**src/rtl/osc_clkgen_pkg.sv**
```systemverilog
// osc_clkgen_pkg: control state encoding and default parameters for osc_clkgen
package osc_clkgen_pkg;
    typedef enum logic [1:0] {
        S_WAIT = 2'd0,
        S_SYNC = 2'd1,
        S_RUN  = 2'd2
    } state_t;
    localparam int NCH_DEF         = 4;
    localparam int DIVW_DEF        = 16;
    localparam int STARTUP_CYC_DEF = 1024;
endpackage

```
**src/rtl/osc_clkgen_ch.sv**
```systemverilog
// osc_clkgen_ch: one divided-clock channel (shadow divide, counter, CE/CLKOUT, enable gating)
module osc_clkgen_ch
    import osc_clkgen_pkg::*;
#(
    parameter int DIVW = DIVW_DEF
) (
    input  logic            CLK,
    input  logic            RESETN,
    input  logic            i_sync,
    input  logic            i_run,
    input  logic            i_en,
    input  logic [DIVW-1:0] i_div,
    input  logic [DIVW-1:0] i_phase,
    output logic            o_ce,
    output logic            o_clk
);
    logic [DIVW-1:0] r_div, r_cnt, w_pre;
    logic [DIVW:0]   w_half;
    logic            r_act, r_ce, r_clk, w_wrap, w_idle;

    assign w_pre  = (i_phase > i_div) ? '0 : i_phase;
    assign w_wrap = r_cnt == r_div;
    assign w_idle = !r_act || w_wrap;
    assign w_half = ({1'b0, r_div} + (DIVW+1)'(1)) >> 1;
    assign o_ce   = r_ce;
    assign o_clk  = r_clk;

    // an inactive channel parks at 0; enable changes are only honoured there or at the wrap
    always_ff @(posedge CLK or negedge RESETN)
        if (!RESETN) begin
            r_div <= '0;
            r_cnt <= '0;
            r_act <= 1'b0;
            r_ce  <= 1'b0;
            r_clk <= 1'b0;
        end else if (i_sync) begin
            r_div <= i_div;
            r_cnt <= i_en ? w_pre : '0;
            r_act <= i_en;
            r_ce  <= 1'b0;
            r_clk <= 1'b0;
        end else if (i_run) begin
            r_ce  <= r_act && w_wrap;
            r_clk <= r_act && ({1'b0, r_cnt} < w_half);
            r_cnt <= w_idle ? '0 : r_cnt + DIVW'(1);
            r_act <= w_idle ? i_en : 1'b1;
        end
endmodule

```
**src/rtl/osc_clkgen.sv**
```systemverilog
// osc_clkgen: startup-gated multi-channel clock divider for the fabric RC oscillator.
// Define OSC_CLKGEN_PHASE_EN to add the PHASE port presetting each channel counter at SYNC.
module osc_clkgen
    import osc_clkgen_pkg::*;
#(
    parameter int NCH         = NCH_DEF,
    parameter int DIVW        = DIVW_DEF,
    parameter int STARTUP_CYC = STARTUP_CYC_DEF
) (
    input  logic                CLK,
    input  logic                RESETN,
    input  logic [NCH*DIVW-1:0] DIV,
`ifdef OSC_CLKGEN_PHASE_EN
    input  logic [NCH*DIVW-1:0] PHASE,
`endif
    input  logic [NCH-1:0]      CH_EN,
    input  logic                LOAD,
    output logic [NCH-1:0]      CE,
    output logic [NCH-1:0]      CLKOUT,
    output logic                READY
);
    localparam int WCW = $clog2(STARTUP_CYC + 1);

    state_t         r_state;
    logic [WCW-1:0] r_wcnt;
    logic           r_ready, w_wdone, w_sync, w_run;

    assign w_wdone = r_wcnt == WCW'(STARTUP_CYC - 1);
    assign w_sync  = (r_state == S_WAIT && w_wdone) || (r_state == S_RUN && LOAD);
    assign w_run   = r_state != S_WAIT;
    assign READY   = r_ready;

    // w_sync marks the edge into SYNC, so outputs are already cleared during the SYNC cycle
    always_ff @(posedge CLK or negedge RESETN)
        if (!RESETN) begin
            r_state <= S_WAIT;
            r_wcnt  <= '0;
            r_ready <= 1'b0;
        end else begin
            r_state <= w_sync ? S_SYNC : (r_state == S_WAIT ? S_WAIT : S_RUN);
            r_wcnt  <= (r_state == S_WAIT && !w_wdone) ? r_wcnt + WCW'(1) : r_wcnt;
            if (r_state == S_SYNC)
                r_ready <= 1'b1;
        end

    for (genvar i = 0; i < NCH; i++) begin : g_ch
        logic [DIVW-1:0] w_phase;
`ifdef OSC_CLKGEN_PHASE_EN
        assign w_phase = PHASE[i*DIVW +: DIVW];
`else
        assign w_phase = '0;
`endif
        osc_clkgen_ch #(.DIVW(DIVW)) u_ch (
            .CLK     (CLK),
            .RESETN  (RESETN),
            .i_sync  (w_sync),
            .i_run   (w_run),
            .i_en    (CH_EN[i]),
            .i_div   (DIV[i*DIVW +: DIVW]),
            .i_phase (w_phase),
            .o_ce    (CE[i]),
            .o_clk   (CLKOUT[i])
        );
    end
endmodule

```
**config.mk**
```make
export PLATFORM = ihp-sg13g2
export DESIGN_NAME = osc_clkgen
export DESIGN_NICKNAME = d
export VERILOG_FILES = /design/src/rtl/osc_clkgen_pkg.sv /design/src/rtl/osc_clkgen_ch.sv /design/src/rtl/osc_clkgen.sv
export SDC_FILE = /design/constraint.sdc
export NUM_CORES = 1
export LEC_CHECK = 0
export BUFFER_PORTS_ARGS = -buffer_cell sg13g2_buf_2
export CORE_MARGIN = 25
export CORE_UTILIZATION = 35
export DETAILED_ROUTE_END_ITERATION = 16
export MAX_ROUTING_LAYER = Metal4
export SETUP_SLACK_MARGIN = 0.5
export SLEW_MARGIN = 20
export SYNTH_ARGS = -nofsm -noshare
export SYNTH_HDL_FRONTEND = slang
export SYNTH_SLANG_ARGS = --single-unit
export TNS_END_PERCENT = 10
```
**constraint.sdc**
```tcl
create_clock -name CLK -period 2.2 [get_ports CLK]
set_input_delay 0.33 -clock CLK [delete_from_list [all_inputs] [get_ports CLK]]
set_output_delay 0.33 -clock CLK [all_outputs]
set_load 0.1 [all_outputs]
```
**ihp-sg13g2_excerpts/config.mk**
```make
# Some lines of ihp-sg13g2/config.mk
# The design's config.mk overrides what is set with ?=.
export DONT_USE_CELLS += \
sg13g2_lgcp_1 \
sg13g2_sighold \
sg13g2_slgcp_1 \
sg13g2_dfrbp_2
export IO_PLACER_V ?= Metal2
export IO_PLACER_H ?= Metal3
export CORE_MARGIN ?= 17.5
export PLACE_DENSITY ?= 0.65
export MIN_ROUTING_LAYER    ?= Metal2
export MAX_ROUTING_LAYER    ?= Metal5
```
**ihp-sg13g2_excerpts/tech.lef**
```lef
# Some lines of ihp-sg13g2/lef/sg13g2_tech.lef
LAYER Metal2
  TYPE ROUTING ;
  DIRECTION VERTICAL ;
  PITCH 0.48 ;
  WIDTH 0.20 ;
END Metal2
LAYER Metal3
  TYPE ROUTING ;
  DIRECTION HORIZONTAL ;
  PITCH 0.42 ;
  WIDTH 0.20 ;
END Metal3
LAYER Metal4
  TYPE ROUTING ;
  DIRECTION VERTICAL ;
  PITCH 0.48 ;
  WIDTH 0.20 ;
END Metal4
LAYER Metal5
  TYPE ROUTING ;
  DIRECTION HORIZONTAL ;
  PITCH 0.42 ;
  WIDTH 0.20 ;
END Metal5
# Some lines of ihp-sg13g2/lef/sg13g2_stdcell.lef
SITE CoreSite
  CLASS CORE ;
  SIZE 0.48 BY 3.78 ;
END CoreSite
```
**ihp-sg13g2_excerpts/setRC.tcl**
```tcl
# Some lines of ihp-sg13g2/setRC.tcl
# kohm/um and pF/um, for estimates until the routed wires are extracted.
set_layer_rc -layer Metal2 -resistance 2.53519E-03 -capacitance 1.69121E-04
set_layer_rc -layer Metal3 -resistance 1.54329E-03 -capacitance 1.82832E-04
set_layer_rc -layer Metal4 -resistance 6.31424E-04 -capacitance 1.66454E-04
set_layer_rc -layer Metal5 -resistance 6.84051E-04 -capacitance 8.57431E-05
set_wire_rc -signal -resistance 2.07259E-03 -capacitance 1.73072E-04
set_wire_rc -clock -resistance 2.48603E-03 -capacitance 1.44812E-04
```
**ihp-sg13g2_excerpts/cells.lib**
```liberty
/* Parts of the Liberty data used for synthesis and timing (excerpt, values as in the source). It
   holds, for a selection of cell families, the type with the most total area after synthesis of the
   first run. Some cells of the worst setup path after synthesis of the first run are included. Some
   of that path's arcs have their delay table, with only the index points near the path's slews and
   loads. Where several tables fit an arc's edges, the slowest sets its delay; tables that set no
   delay on this path are left out. Other cells, attributes and tables are omitted. */
/* ihp-sg13g2/lib/sg13g2_stdcell_typ_1p20V_25C.lib */
library (sg13g2_stdcell_typ_1p20V_25C) {
  delay_model : table_lookup;
  capacitive_load_unit (1,pf);
  leakage_power_unit : "1pW";
  time_unit : "1ns";
  voltage_unit : "1V";
  input_threshold_pct_fall : 50;
  input_threshold_pct_rise : 50;
  nom_temperature : 25;
  nom_voltage : 1.2;
  output_threshold_pct_fall : 50;
  output_threshold_pct_rise : 50;
  slew_lower_threshold_pct_fall : 20;
  slew_lower_threshold_pct_rise : 20;
  slew_upper_threshold_pct_fall : 80;
  slew_upper_threshold_pct_rise : 80;
  operating_conditions (sg13g2_stdcell_typ_1p20V_25C) {
    process : 1;
    temperature : 25;
    voltage : 1.2;
  }
  lu_table_template (TIMING_DELAY_7x7ds1) {
    variable_1 : input_net_transition;
    variable_2 : total_output_net_capacitance;
  }
  cell (sg13g2_and4_2) {
    area : 16.3296;
    pin (X) {
      direction : "output";
      function : "(A*B*C*D)";
      max_capacitance : 0.6;
      timing () {
        related_pin : "D";
        timing_sense : positive_unate;
        timing_type : combinational;
        cell_rise (TIMING_DELAY_7x7ds1) {
          index_1 ("0.0186, 0.0966, 0.174, 0.3294");
          index_2 ("0.001, 0.0468, 0.078");
          values ( \
            "0.16799, 0.266941, 0.314442", \
            "0.1966, 0.295924, 0.343739", \
            "0.218312, 0.318436, 0.366087", \
            "0.252832, 0.35552, 0.403629" \
          );
        }
      }
    }
    pin (A) {
      direction : "input";
      capacitance : 0.00237367;
    }
    pin (B) {
      direction : "input";
      capacitance : 0.00249258;
    }
    pin (C) {
      direction : "input";
      capacitance : 0.00249039;
    }
    pin (D) {
      direction : "input";
      capacitance : 0.0024971;
    }
  }
  cell (sg13g2_buf_1) {
    area : 7.2576;
    cell_leakage_power : 110.317;
    pin (X) {
      direction : "output";
      function : "A";
      max_capacitance : 0.3;
    }
    pin (A) {
      direction : "input";
      capacitance : 0.00226339;
    }
  }
  cell (sg13g2_buf_8) {
    area : 23.5872;
    pin (X) {
      direction : "output";
      function : "A";
      max_capacitance : 2.4;
      timing () {
        related_pin : "A";
        timing_sense : positive_unate;
        timing_type : combinational;
        cell_rise (TIMING_DELAY_7x7ds1) {
          index_1 ("0.0186, 0.0966, 0.174");
          index_2 ("0.001, 0.1872");
          values ( \
            "0.0558704, 0.128711", \
            "0.0936785, 0.167695", \
            "0.118276, 0.194256" \
          );
        }
      }
    }
    pin (A) {
      direction : "input";
      capacitance : 0.00856578;
    }
  }
  cell (sg13g2_dfrbpq_1) {
    area : 48.9888;
    cell_leakage_power : 510.516;
    pin (Q) {
      direction : "output";
      function : "IQ";
      max_capacitance : 0.3;
      timing () {
        related_pin : "CLK";
        timing_sense : non_unate;
        timing_type : rising_edge;
        cell_rise (TIMING_DELAY_7x7ds1) {
          index_1 ("0.0186, 0.0966");
          index_2 ("0.001, 0.0234");
          values ( \
            "0.156312, 0.221556", \
            "0.193883, 0.259702" \
          );
        }
      }
    }
    pin (CLK) {
      direction : "input";
      capacitance : 0.00276968;
    }
    pin (D) {
      direction : "input";
      capacitance : 0.00141962;
    }
    pin (RESET_B) {
      direction : "input";
      capacitance : 0.00508666;
    }
    ff (IQ,IQN) {
      clear : "RESET_B'";
      clocked_on : "CLK";
      next_state : "D";
    }
  }
  cell (sg13g2_mux2_1) {
    area : 18.144;
    cell_leakage_power : 246.339;
    pin (X) {
      direction : "output";
      function : "(!S*A0)+(S*A1)";
      max_capacitance : 0.3;
    }
    pin (A0) {
      direction : "input";
      capacitance : 0.00278055;
    }
    pin (A1) {
      direction : "input";
      capacitance : 0.00288461;
    }
    pin (S) {
      direction : "input";
      capacitance : 0.00505031;
    }
  }
  cell (sg13g2_nand3_1) {
    area : 9.072;
    pin (Y) {
      direction : "output";
      function : "!(A*B*C)";
      max_capacitance : 0.3;
      timing () {
        related_pin : "C";
        timing_sense : negative_unate;
        timing_type : combinational;
        cell_fall (TIMING_DELAY_7x7ds1) {
          index_1 ("0.0186, 0.0966, 0.174");
          index_2 ("0.001, 0.0234");
          values ( \
            "0.0571511, 0.192513", \
            "0.0828929, 0.223763", \
            "0.099889, 0.250183" \
          );
        }
      }
    }
    pin (A) {
      direction : "input";
      capacitance : 0.00287977;
    }
    pin (B) {
      direction : "input";
      capacitance : 0.00300949;
    }
    pin (C) {
      direction : "input";
      capacitance : 0.00297917;
    }
  }
  cell (sg13g2_nor3_2) {
    area : 16.3296;
    pin (Y) {
      direction : "output";
      function : "!(A+B+C)";
      max_capacitance : 0.6;
      timing () {
        related_pin : "C";
        timing_sense : negative_unate;
        timing_type : combinational;
        cell_rise (TIMING_DELAY_7x7ds1) {
          index_1 ("0.174, 0.3294");
          index_2 ("0.001, 0.0468, 0.078");
          values ( \
            "0.0837911, 0.313448, 0.451341", \
            "0.103388, 0.372808, 0.514885" \
          );
        }
      }
    }
    pin (A) {
      direction : "input";
      capacitance : 0.00575969;
    }
    pin (B) {
      direction : "input";
      capacitance : 0.0057518;
    }
    pin (C) {
      direction : "input";
      capacitance : 0.00557185;
    }
  }
  cell (sg13g2_o21ai_1) {
    area : 9.072;
    cell_leakage_power : 126.64;
    pin (Y) {
      direction : "output";
      function : "!((A1+A2)*B1)";
      max_capacitance : 0.3;
    }
    pin (A1) {
      direction : "input";
      capacitance : 0.00337155;
    }
    pin (A2) {
      direction : "input";
      capacitance : 0.0033406;
    }
    pin (B1) {
      direction : "input";
      capacitance : 0.00320963;
    }
  }
  cell (sg13g2_or3_1) {
    area : 12.7008;
    pin (X) {
      direction : "output";
      function : "(A+B+C)";
      max_capacitance : 0.3;
      timing () {
        related_pin : "C";
        timing_sense : positive_unate;
        timing_type : combinational;
        cell_rise (TIMING_DELAY_7x7ds1) {
          index_1 ("0.0186, 0.0966, 0.174");
          index_2 ("0.001, 0.0234");
          values ( \
            "0.0563994, 0.122522", \
            "0.0926472, 0.159668", \
            "0.11542, 0.183625" \
          );
        }
      }
    }
    pin (A) {
      direction : "input";
      capacitance : 0.00259423;
    }
    pin (B) {
      direction : "input";
      capacitance : 0.00252763;
    }
    pin (C) {
      direction : "input";
      capacitance : 0.00240308;
    }
  }
  cell (sg13g2_xor2_1) {
    area : 14.5152;
    cell_leakage_power : 184.817;
    pin (X) {
      direction : "output";
      function : "(A^B)";
      max_capacitance : 0.3;
      timing () {
        related_pin : "B";
        timing_sense : positive_unate;
        timing_type : combinational;
        when : "!A";
        cell_fall (TIMING_DELAY_7x7ds1) {
          index_1 ("0.0186, 0.0966");
          index_2 ("0.001, 0.0234");
          values ( \
            "0.0809645, 0.141876", \
            "0.112178, 0.174534" \
          );
        }
      }
    }
    pin (A) {
      direction : "input";
      capacitance : 0.00574527;
    }
    pin (B) {
      direction : "input";
      capacitance : 0.00513561;
    }
  }
}
```
# Use of the excerpt's cells after synthesis of the first run
[synth_cells_by_type]
columns = ["lib_cell", "n", "total_area_um2"]
rows = [
  ["dfrbpq_1", 154, 7544.3],
  ["xor2_1", 77, 1117.7],
  ["o21ai_1", 112, 1016.1],
  ["mux2_1", 50, 907.2],
  ["buf_1", 117, 849.1],
  ["nand3_1", 34, 308.4],
  ["or3_1", 6, 76.2],
  ["buf_8", 2, 47.2],
  ["and4_2", 1, 16.3],
  ["nor3_2", 1, 16.3],
  ["types not in the excerpt (22)", 557, 5215.8],
  ["all cells", 1111, 17114.6],
]

# Cell delays on the worst setup path before layout of the first run
# Ideal clock, no wire load.
[synth_launch]
path_kind = "register to register"
launch_clock_arrival_ns = 0.0000
[synth_path_arcs]
columns = ["lib_cell", "arc", "edge_in_out", "input_transition_ns", "load_cap_pF", "cell_delay_ns", "t_out_ns"]
rows = [
  ["dfrbpq_1", "CLK to Q", "rise to rise", 0.0000, 0.0177, 0.1960, 0.1960],
  ["nand4_1", "C to Y", "rise to fall", 0.0814, 0.0118, 0.1869, 0.3829],
  ["nor4_2", "C to Y", "fall to rise", 0.1651, 0.0085, 0.1757, 0.5586],
  ["or3_1", "C to X", "rise to rise", 0.1454, 0.0087, 0.1303, 0.6889],
  ["buf_8", "A to X", "rise to rise", 0.0493, 0.0207, 0.0785, 0.7674],
  ["and4_1", "C to X", "rise to rise", 0.0252, 0.0077, 0.1630, 0.9304],
  ["and2_1", "B to X", "rise to rise", 0.0573, 0.0087, 0.1100, 1.0404],
  ["buf_8", "A to X", "rise to rise", 0.0500, 0.0144, 0.0764, 1.1168],
  ["nand4_1", "D to Y", "rise to fall", 0.0223, 0.0133, 0.1821, 1.2989],
  ["nor3_2", "C to Y", "fall to rise", 0.1822, 0.0139, 0.1499, 1.4488],
  ["and4_2", "D to X", "rise to rise", 0.1426, 0.0113, 0.2320, 1.6807],
  ["nand3_1", "C to Y", "rise to fall", 0.0598, 0.0050, 0.0958, 1.7765],
  ["xor2_1", "B to X", "fall to fall", 0.0745, 0.0055, 0.1156, 1.8922],
  ["nor2_2", "B to Y", "fall to rise", 0.0614, 0.0014, 0.0437, 1.9358],
]
[synth_capture]
arrival_ns = 1.9358
required_time_ns = 2.0797
path_slack_ns = 0.1439

==> results of run 1 <==
## tightest hold or removal path: cells and delay by family
family / cells / cell delay, ns
compound gates: 1 / 0.04
buf+inv: 1 / 0.06
simple gates: 1 / 0.03
## where the power goes
part           switching [mW]  internal [mW]
clock                   0.963           2.16
combinational            2.02           1.83
sequential              0.701           5.08
total                    3.69           9.06
## synthesized netlist by cell type (15+ instances only)
master,number
nor2b_1,16
nor4_1,20
nand2b_1,17
dfrbpq_1,154
nand3_1,34
nor3_1,17
and2_1,24
buf_1,117
a21oi_1,41
inv_1,56
and4_1,15
mux2_1,50
or2_1,20
xnor2_1,60
nand2_1,106
nor2_1,78
a22oi_1,16
o21ai_1,112
a221oi_1,17
xor2_1,77
nand4_1,24
## cells by family (layout without fill, tap and decap cells)
logic type             Yosys count  after routing  synth area share
multiplexers                    50             50           0.05301
buffers and inverters          181            374           0.07336
AO/OA/AOI/OAI                  193            193            0.1109
flip-flops                     154            154            0.4408
AND/OR/NAND/NOR                396            396            0.2058
XOR/XNOR                       137            137            0.1162
## layer usage
layer | wire [µm] | vias up | GRT usage
Metal1 | - | 4220 | -
Metal2 | 17970 | 3669 | 0.1437
Metal3 | 15150 | 178 | 0.09790
Metal4 | 887 | 0 | 0
Metal5 | 0 | - | -
## worst max-delay path by stage
| stage | from | to | slack [ns] | cells past startpoint |
|---|---|---|---|---|
| after CTS | g_ch[3].u_ch.r_div[3] | g_ch[3].u_ch.o_clk | 0.27 | 11 |
| after floorplan | r_wcnt[1] | g_ch[2].u_ch.r_cnt[15] | 0.21 | 13 |
| after global placement | r_wcnt[5] | g_ch[2].u_ch.r_cnt[15] | 0.04 | 11 |
| after detailed placement | r_wcnt[1] | g_ch[2].u_ch.r_cnt[15] | -0.04 | 11 |
| after global routing | g_ch[2].u_ch.r_div[1] | g_ch[2].u_ch.o_clk | 0.09 | 11 |
| final | r_wcnt[1] | g_ch[3].u_ch.r_cnt[6] | 0.18 | 18 |
## flip-flops by register name, summed over array words and instances, names as in the netlist
name and count:
READY 1, r_wcnt 11, g_ch.u_ch.r_div 64, g_ch.u_ch.r_act 4
g_ch.u_ch.r_cnt 64, r_state 2, g_ch.u_ch.o_clk 4, g_ch.u_ch.o_ce 4
## final cells by class
class / count / area, µm²
fillers: 2956 / 28270
multi-input cells: 776 / 8444
clock inverters: 6 / 32.66
clock buffers: 49 / 1504
repair buffers: 263 / 2145
inverters: 56 / 306.6
flip-flops and latches: 154 / 7599
## metrics by stage
stage / area, µm² / std cells / power (mW)
after floorplan: 17120 / 1111 / 8.356
after global placement: 17450 / 1141 / 9.189
after detailed placement: 17450 / 1141 / 9.259
after CTS: 19280 / 1226 / 12.50
after global routing: 20030 / 1304 / 13.42
final: 20030 / 1304 / 12.75
## layout by cell type, fill, tap and decap left out, types with 7 or more instances in the layout
cell | synthesis | layout
and4_1 | 15 | 9
o21ai_1 | 112 | 112
a21o_1 | 7 | 7
and4_2 | 1 | 7
and2_1 | 24 | 18
nand2b_1 | 17 | 17
a22oi_1 | 16 | 16
nand4_1 | 24 | 24
inv_1 | 56 | 61
buf_8 | 2 | 35
buf_2 | 6 | 96
nor2_2 | 3 | 8
xnor2_1 | 60 | 60
buf_1 | 117 | 161
or2_1 | 20 | 20
nand2_1 | 106 | 103
dfrbpq_1 | 154 | 124
nand3_1 | 34 | 34
nor2_1 | 78 | 73
a21oi_1 | 41 | 39
nor4_1 | 20 | 17
xor2_1 | 77 | 77
dfrbpq_2 | 0 | 30
nor2b_1 | 16 | 15
a221oi_1 | 17 | 17
mux2_1 | 50 | 50
buf_16 | 0 | 16
nor3_1 | 17 | 13
## what timing repair did
item,CTS,global route
cloned,0,0
gates resized for setup,17,58
setup buffers,30,78
pin swaps,10,47
hold buffers,0,0
endpoints found under the setup margin,57,117
==> results.cfg, run 1 <==
[layout]
n_antenna_cell = 0
finish.net_count = 1371
drive_above_1_share = 0.1710
final_util = 0.4147
area_growth_pct = 17.04

[global_routing]
grt_pass1_vias = 7902
grtUsageTotal = 0.08198
gr-total-overflow = 0
grt_pass1_wl_um = 51750
grt_max_degree = 17
antenna_found_initial = 0

[route]
antenna_left = 0
drt_wl_total_um = 34010
dr.pass1.iters = 5
drc = 0
via_count = 8067
viasPerCell = 6.186
post_drt_wl_per_cell_um = 26.08
drt_iter0_markers = 369

[worst_setup_path]
slowest_delay_ns = 0.19
cp_max_fo = 4
crit_required_ns = 2.45
cpMostUsedCell = buf_1
ff2ff_path_depth = 18
crit_buf_inv = 11
arrival_ns = 2.26
worstSetupEndpointType = flop
cp_top_family = simple AND/OR/NAND/NOR gates
critPathSlowestCell = dfrbpq_2
criticalPathCategory = flop to flop
crit_path_cell_trace = nand4_1 -> nor4_2 -> or3_2 -> and3_2 -> nand4_1 -> buf_1 -> buf_1 -> buf_1 -> buf_1 -> buf_1 -> buf_2 -> buf_1 -> buf_1 -> buf_1 -> buf_1 -> buf_2 -> xnor2_1 -> nor2_1
timing.rr.start = r_wcnt[1]
r2r-end = g_ch[3].u_ch.r_cnt[6]
reg2reg_slack_ns = 0.18
cp-start-kind = flop

[clock_network]
insertion_delay_ns = 0.37
clock-root-buffer = buf_8
h-tree-depth = 5
tritoncts.num_buffers = 49
clock_sink_count = 154
clkTransAtPathRegs_ns = 0.03
cts_tree = done
cts_buffer_depth = 3

[placement]
dp_hpwl_um = 24830
pre_cts_slack_ns = -0.03769
globalplace.congestion = 0.6205
portBuffers = 79

[die]
start_util = 0.3543
die_w_um = 271.1
core_um2 = 48300
die_area_um2 = 73510
chipHeight_um = 271.1
num_tap_cells = 0
pin_count = 80
num_rows = 58

[synthesis]
synth_nets = 1182
seq_area_frac_synth = 0.4408
synth_largest_area_cell = dfrbpq_1
netlist-cell-type-count = 32
synthFlopType = dfrbpq_1
avgSynthCellArea_um2 = 15.41
synth_area_um2 = 17120
synth.top_cell.area_share = 0.4408
syn_inst = 1111
synth-seq-cells = 154
synth_warnings = 1
synth_area_leaders = dfrbpq_1 (44%), xor2_1 (6.5%), o21ai_1 (5.9%)

[timing]
hold_slack_ns = 0.1182
grt_setup_unrepaired = yes
slew_viol_final = 0
skew_ns = 0.008985
drv_fanout = 1
hold_viol = 0
layout_setup_ws_ns = 0.1813
period_needed_ns = 2.019
fmax_mhz = 495.4
fin_setup_tns_ns = 0
worstMarginPinSlew_ns = 0.3214
setup_viol = 0
fin_crit_sh = 0.9176
max_slew_margin = 0.8718

[run_status]
violations = fanout limit
status = finished, violations left

[pwr]
p_leak_nw = 1883
ir_drop_mv = 10.73
p_per_area_nw_per_um2 = 636.6

[flow_run]
cap_violations = 0

[worst_hold_path]
min_to = g_ch[1].u_ch.r_div[8]
min_path_cells = 3
min_path_type = input port to flop
holdCritStartpoint = DIV[24]
(Power assumes the default switching activity.)
==> inputs of run 2 (changes only) <==
PLACE_DENSITY_LB_ADDON = 0.15   (was default)
==> run 2 against run 1 <==
Effect of this change: via count down 3.7%; utilization down 0.22 points; cell area decreased by 0.53%; the flow still finishes with violations (fanout limit); worst setup slack better by 0.042 ns; final cell count is 0.69% lower; worst hold slack got worse by 0.0046 ns; non-clock buffer count is 9 lower; register-to-register slack gained 0.04 ns.
==> results.cfg, run 2 (synthesized netlist as in run 1, its figures left out) <==
[run_status]
status = finished, violations left
violations = fanout limit

[timing]
hold_viol = 0
max_slew_margin = 0.8382
fmax_mhz = 506.0
period_needed_ns = 1.976
slew_viol_final = 0
drv_fanout = 1
fin_setup_tns_ns = 0
fin_crit_sh = 0.8984
skew_ns = 0.01457
grt_setup_unrepaired = yes
worstMarginPinSlew_ns = 0.4056
setup_viol = 0

[pwr]
p_int_mw = 9.004
comb_power_share = 0.297
p_leak_nw = 1880
p_per_area_nw_per_um2 = 635.6
power.share.switching = 0.2889
total_power_mw = 12.67
power.share.clock = 0.249
ir_drop_mv = 41.64
power_frac_seq = 0.455
power_switching_mw = 3.659

[global_routing]
grtUsageTotal = 0.08378
grt_max_degree = 17
grt_pass1_wl_um = 52610
antenna_found_initial = 0
grt_pass1_vias = 8094
gr-total-overflow = 0

[die]
pin_count = 80
num_tap_cells = 0
core_um2 = 48300
chipHeight_um = 271.1
start_util = 0.3543
die_area_um2 = 73510
die_w_um = 271.1
num_rows = 58

[clock_network]
clock-root-buffer = buf_8
clock_sink_count = 154
h-tree-depth = 5
clkTransAtPathRegs_ns = 0.03
insertion_delay_ns = 0.38
cts_tree = done
cts_buffer_depth = 3
tritoncts.num_buffers = 49

[layout]
nFillCells = 3031
top_regs = g_ch.u_ch.r_cnt (64), g_ch.u_ch.r_div (64), r_wcnt (11)
layout_commonest_cell = buf_1
drive_above_1_share = 0.1598
fin_area_um2 = 19930
multi_input_area_um2 = 8442
ff_latch_area_um2 = 7595
final_cell_mix = buf_1 (164), dfrbpq_1 (126), o21ai_1 (112), nand2_1 (104), buf_2 (86)
area_growth_pct = 16.42
finish.net_count = 1362
n_antenna_cell = 0

[route]
via_count = 7766
antenna_left = 0
drt_iter0_markers = 295
viasPerCell = 5.997
drc = 0
post_drt_wl_per_cell_um = 26.22
dr.pass1.iters = 4
drt_wl_total_um = 33960

[worst_setup_path]
cpMostUsedCell = buf_1
cp_max_fo = 3
crit_required_ns = 2.46
cp-start-kind = flop
arrival_ns = 2.23
cp_top_family = simple AND/OR/NAND/NOR gates
critPathSlowestCell = dfrbpq_2
crit_buf_inv = 7
slowest_delay_ns = 0.19
criticalPathCategory = flop to flop
crit_path_cell_trace = nand4_1 -> nor4_2 -> or3_2 -> buf_1 -> buf_8 -> and4_1 -> and2_2 -> nand4_1 -> buf_1 -> buf_1 -> buf_1 -> buf_1 -> buf_1 -> nor2_1 -> xnor2_1 -> nor2_1
worstSetupEndpointType = flop

[placement]
portBuffers = 79
dpl-instance-area_um2 = 17470
dp_hpwl_um = 24710
globalplace.congestion = 0.6070

[worst_hold_path]
min_path_type = input port to flop

[flow_run]
cap_violations = 0
run 2: cell count changes in the layout (fill, tap and decap cells not counted), moves of 2 or more:
cell      delta
buf_4        -2
dfrbpq_2     -2
buf_1        +3
dfrbpq_1     +2
a21oi_2      +2
nor2_2       -2
buf_2       -10
a21oi_1      -2
nor2_1       +2
run 2: power groups by stage:
stage                     combinational (mW)  sequential (mW)  clock (mW)
after global routing                    4.20             5.88        3.35
after floorplan                         3.01             5.35           0
after global placement                  3.47             5.82           0
after CTS                               3.61             5.80        3.20
after detailed placement                3.46             5.83           0
final                                   3.76             5.76        3.15
run 2: metal layers:
layer | share of wire | routed length (µm) | track usage | vias to the layer above
Metal1 | - | - | - | 4208
Metal2 | 0.53 | 17920 | 0.1427 | 3499
Metal3 | 0.46 | 15790 | 0.1033 | 59
Metal4 | 0.0074 | 251 | 0.00005887 | 0
Metal5 | 0 | 0 | - | -
run 2: path summary, 6_finish.rpt:
| kind | from | end | slack [ns] | cells past startpoint |
|---|---|---|---|---|
| worst max-delay path | r_wcnt[1] | g_ch[2].u_ch.r_cnt[9] | 0.22 | 16 |
| worst max register to register | r_wcnt[1] | g_ch[2].u_ch.r_cnt[9] | 0.22 | 16 |
| worst min-delay path | DIV[46] | g_ch[2].u_ch.r_div[14] | 0.11 | 3 |
| worst min register to register | r_wcnt[10] | r_wcnt[10] | 0.28 | 1 |
| min in group asynchronous | RESETN | g_ch[3].u_ch.r_cnt[3] | 0.36 | 2 |
| max in group asynchronous | RESETN | r_wcnt[10] | 1.30 | 4 |
run 2: worst reg2reg max path, stage delays in order (launching register included):
cell and delay, ns:
dfrbpq_2 0.19, nand4_1 0.18, nor4_2 0.16, or3_2 0.16
buf_1 0.09, buf_8 0.08, and4_1 0.16, and2_2 0.11
nand4_1 0.14, buf_1 0.10, buf_1 0.06, buf_1 0.06
buf_1 0.06, buf_1 0.08, nor2_1 0.09, xnor2_1 0.11
nor2_1 0.04
run 2: timing repair:
item | CTS | global route
setup endpoints to repair | 74 | 78
resized for setup | 28 | 36
setup buffers | 51 | 46
pin swaps | 19 | 36
hold buffers | 0 | 0
hold endpoints to repair | 0 | 0
run 2: stage by stage:
stage / utilization / worst slack (ns) / cells / hold WS [ns]
6_report: 0.4125 / 0.2236 / 1295 / 0.1136
5_1_grt: 0.4125 / 0.1501 / 1295 / 0.06530
4_1_cts: 0.4034 / 0.3143 / 1249 / 0.06379
3_5_place_dp: 0.3617 / 0.03216 / 1143 / 0.2659
3_3_place_gp: 0.3617 / 0.08200 / 1143 / 0.2649
2_1_floorplan: - / 0.2130 / 1111 / 0.2545
run 2: cell type report:
type                            count  area share
Clock buffer                       49     0.07549
Clock inverter                      6    0.001639
Inverter                           56     0.01530
Multi-Input combinational cell    776      0.4237
Sequential cell                   154      0.3812
Timing Repair Buffer              254      0.1027
==> inputs of run 3 (changes only) <==
CELL_PAD_IN_SITES_DETAIL_PLACEMENT = 1   (was default)
CELL_PAD_IN_SITES_GLOBAL_PLACEMENT = 2   (was default)
==> run 3 against run 2 <==
Effect of this change: the run still ends with fanout limit unresolved; first-iteration DRC count is 4.1% higher; maximum frequency is 1.0% lower; critical endpoint is now g_ch[3].u_ch.r_cnt[6]; cell area up 0.31%.
==> results.cfg, run 3 (synthesized netlist as in run 1, its figures left out) <==
[die]
num_rows = 58
chipHeight_um = 271.1
start_util = 0.3543
die_area_um2 = 73510
num_tap_cells = 0
die_w_um = 271.1
core_um2 = 48300
pin_count = 80

[route]
viasPerCell = 5.995
dr.pass1.iters = 4
drt_iter0_markers = 307
dr_wl_metal4_um = 99
via_count = 7800
drt_wl_total_um = 36100
post_drt_wl_per_cell_um = 27.75
drc = 0
wirelength_metal2_um = 19190
antenna_left = 0
wl_metal3_um = 16810

[layout]
fin_cells = 1301
drive_above_1_share = 0.1630
area_growth_pct = 16.78
top_regs = g_ch.u_ch.r_cnt (64), g_ch.u_ch.r_div (64), r_wcnt (11)
nFillCells = 3352
layout_commonest_cell = buf_1
final_cell_mix = buf_1 (159), dfrbpq_1 (130), o21ai_1 (112), nand2_1 (103), buf_2 (96)
n_antenna_cell = 0
finish.net_count = 1368

[run_status]
status = finished, violations left
violations = fanout limit

[placement]
pre_cts_slack_ns = 0.001380
dp.cells = 1154
dp_hpwl_um = 27210
portBuffers = 79
globalplace.congestion = 0.6139

[global_routing]
grt_max_degree = 17
grt_pass1_vias = 8446
grtUsageTotal = 0.08956
antenna_found_initial = 0
gr-total-overflow = 0
grt_pass1_wl_um = 56220

[pwr]
power.share.clock = 0.248
p_int_mw = 8.985
power_frac_seq = 0.453
ir_drop_mv = 9.515
p_per_area_nw_per_um2 = 635.8
p_leak_nw = 1772
power.share.switching = 0.2928
comb_power_share = 0.300
power_switching_mw = 3.721

[worst_setup_path]
critPathSlowestCell = dfrbpq_2
arrival_ns = 2.25
slowest_delay_ns = 0.18
crit_buf_inv = 11
cp_top_family = buffers and inverters
cp-start-kind = flop
crit_required_ns = 2.45
ff2ff_path_depth = 18
criticalPathCategory = flop to flop
cpMostUsedCell = buf_1
crit_path_cell_trace = nand4_1 -> nor4_2 -> or3_1 -> and3_2 -> nand4_1 -> buf_1 -> buf_1 -> buf_1 -> buf_1 -> buf_1 -> buf_1 -> buf_1 -> buf_1 -> buf_1 -> buf_1 -> buf_1 -> xnor2_1 -> nor2_1
worstSetupEndpointType = flop
cp.depth = 18
cp_max_fo = 3

[timing]
period_needed_ns = 1.996
fin_crit_sh = 0.9075
max_slew_margin = 0.7575
hold_slack_ns = 0.1135
grt_setup_unrepaired = yes
setup_viol = 0
drv_fanout = 1
worstMarginPinSlew_ns = 0.6080
fin_setup_tns_ns = 0
skew_ns = 0.007765
layout_setup_ws_ns = 0.2035
slew_viol_final = 0
hold_viol = 0
fmax_mhz = 500.9

[worst_hold_path]
min_path_type = input port to flop
min_path_cells = 3

[clock_network]
cts_tree = done
cts_hold_buf = 0
cts_buffer_depth = 3
clock-root-buffer = buf_8
tritoncts.num_buffers = 49
clock_sink_count = 154
h-tree-depth = 5
clkTransAtPathRegs_ns = 0.03
insertion_delay_ns = 0.37

[flow_run]
cap_violations = 0
## run 3: cell count changes in the layout (fill, tap and decap cells not counted), sizes merged
| cell | before | now |
|---|---|---|
| buf | 303 | 309 |
## run 3: power by group through the flow
| stage | Combinational (mW) | Clock [mW] | Sequential, mW |
|---|---|---|---|
| final | 3.81 | 3.15 | 5.75 |
| after global routing | 4.27 | 3.34 | 5.89 |
| after CTS | 3.67 | 3.20 | 5.77 |
| after detailed placement | 3.61 | 0 | 5.79 |
| after global placement | 3.61 | 0 | 5.78 |
| after floorplan | 3.01 | 0 | 5.35 |
## run 3: path summary, 6_finish.rpt
| kind | start | endpoint | slack (ns) |
|---|---|---|---|
| worst min-delay path | DIV[30] | g_ch[1].u_ch.r_div[14] | 0.11 |
| worst max register to register | r_wcnt[0] | g_ch[3].u_ch.r_cnt[6] | 0.20 |
| worst min register to register | r_wcnt[8] | r_wcnt[8] | 0.28 |
| worst max-delay path | r_wcnt[0] | g_ch[3].u_ch.r_cnt[6] | 0.20 |
| max in group asynchronous | RESETN | g_ch[2].u_ch.r_cnt[1] | 1.39 |
| min in group asynchronous | RESETN | g_ch[3].u_ch.r_div[0] | 0.34 |
## run 3: tightest hold or removal path, cell delays in order
cell and delay (ns):
buf_2 0.06, nand2_1 0.03, o21ai_1 0.04
## run 3: what timing repair did
item / 4_1_cts / 5_1_grt
resized for setup: 16 / 51
cloned: 0 / 0
pin swaps: 12 / 39
setup buffers: 30 / 62
endpoints found under the setup margin: 51 / 100
## run 3: metal layers
layer   GRT usage  up-vias  share of wire
Metal1          -     4203              -
Metal3     0.1102       29           0.47
Metal2     0.1530     3568           0.53
Metal5          -        -              0
Metal4          0        0         0.0027
## run 3: layout make-up
| cell class | instances | area [µm²] | share of cell area |
|---|---|---|---|
| flip-flops and latches | 154 | 7588 | 0.3796 |
| multi-input cells | 776 | 8415 | 0.4210 |
| clock inverters | 6 | 32.66 | 0.001634 |
| inverters | 56 | 304.8 | 0.01525 |
| repair buffers | 260 | 2143 | 0.1072 |
| clock buffers | 49 | 1504 | 0.07525 |
## run 3: per-stage QoR
step                  util  power (mW)  area (µm²)
finish              0.4138       12.71       19990
floorplan                -       8.356       17120
detailed placement  0.3636       9.407       17560
CTS                 0.4009       12.64       19370
global route        0.4138       13.50       19990
global placement    0.3636       9.386       17560
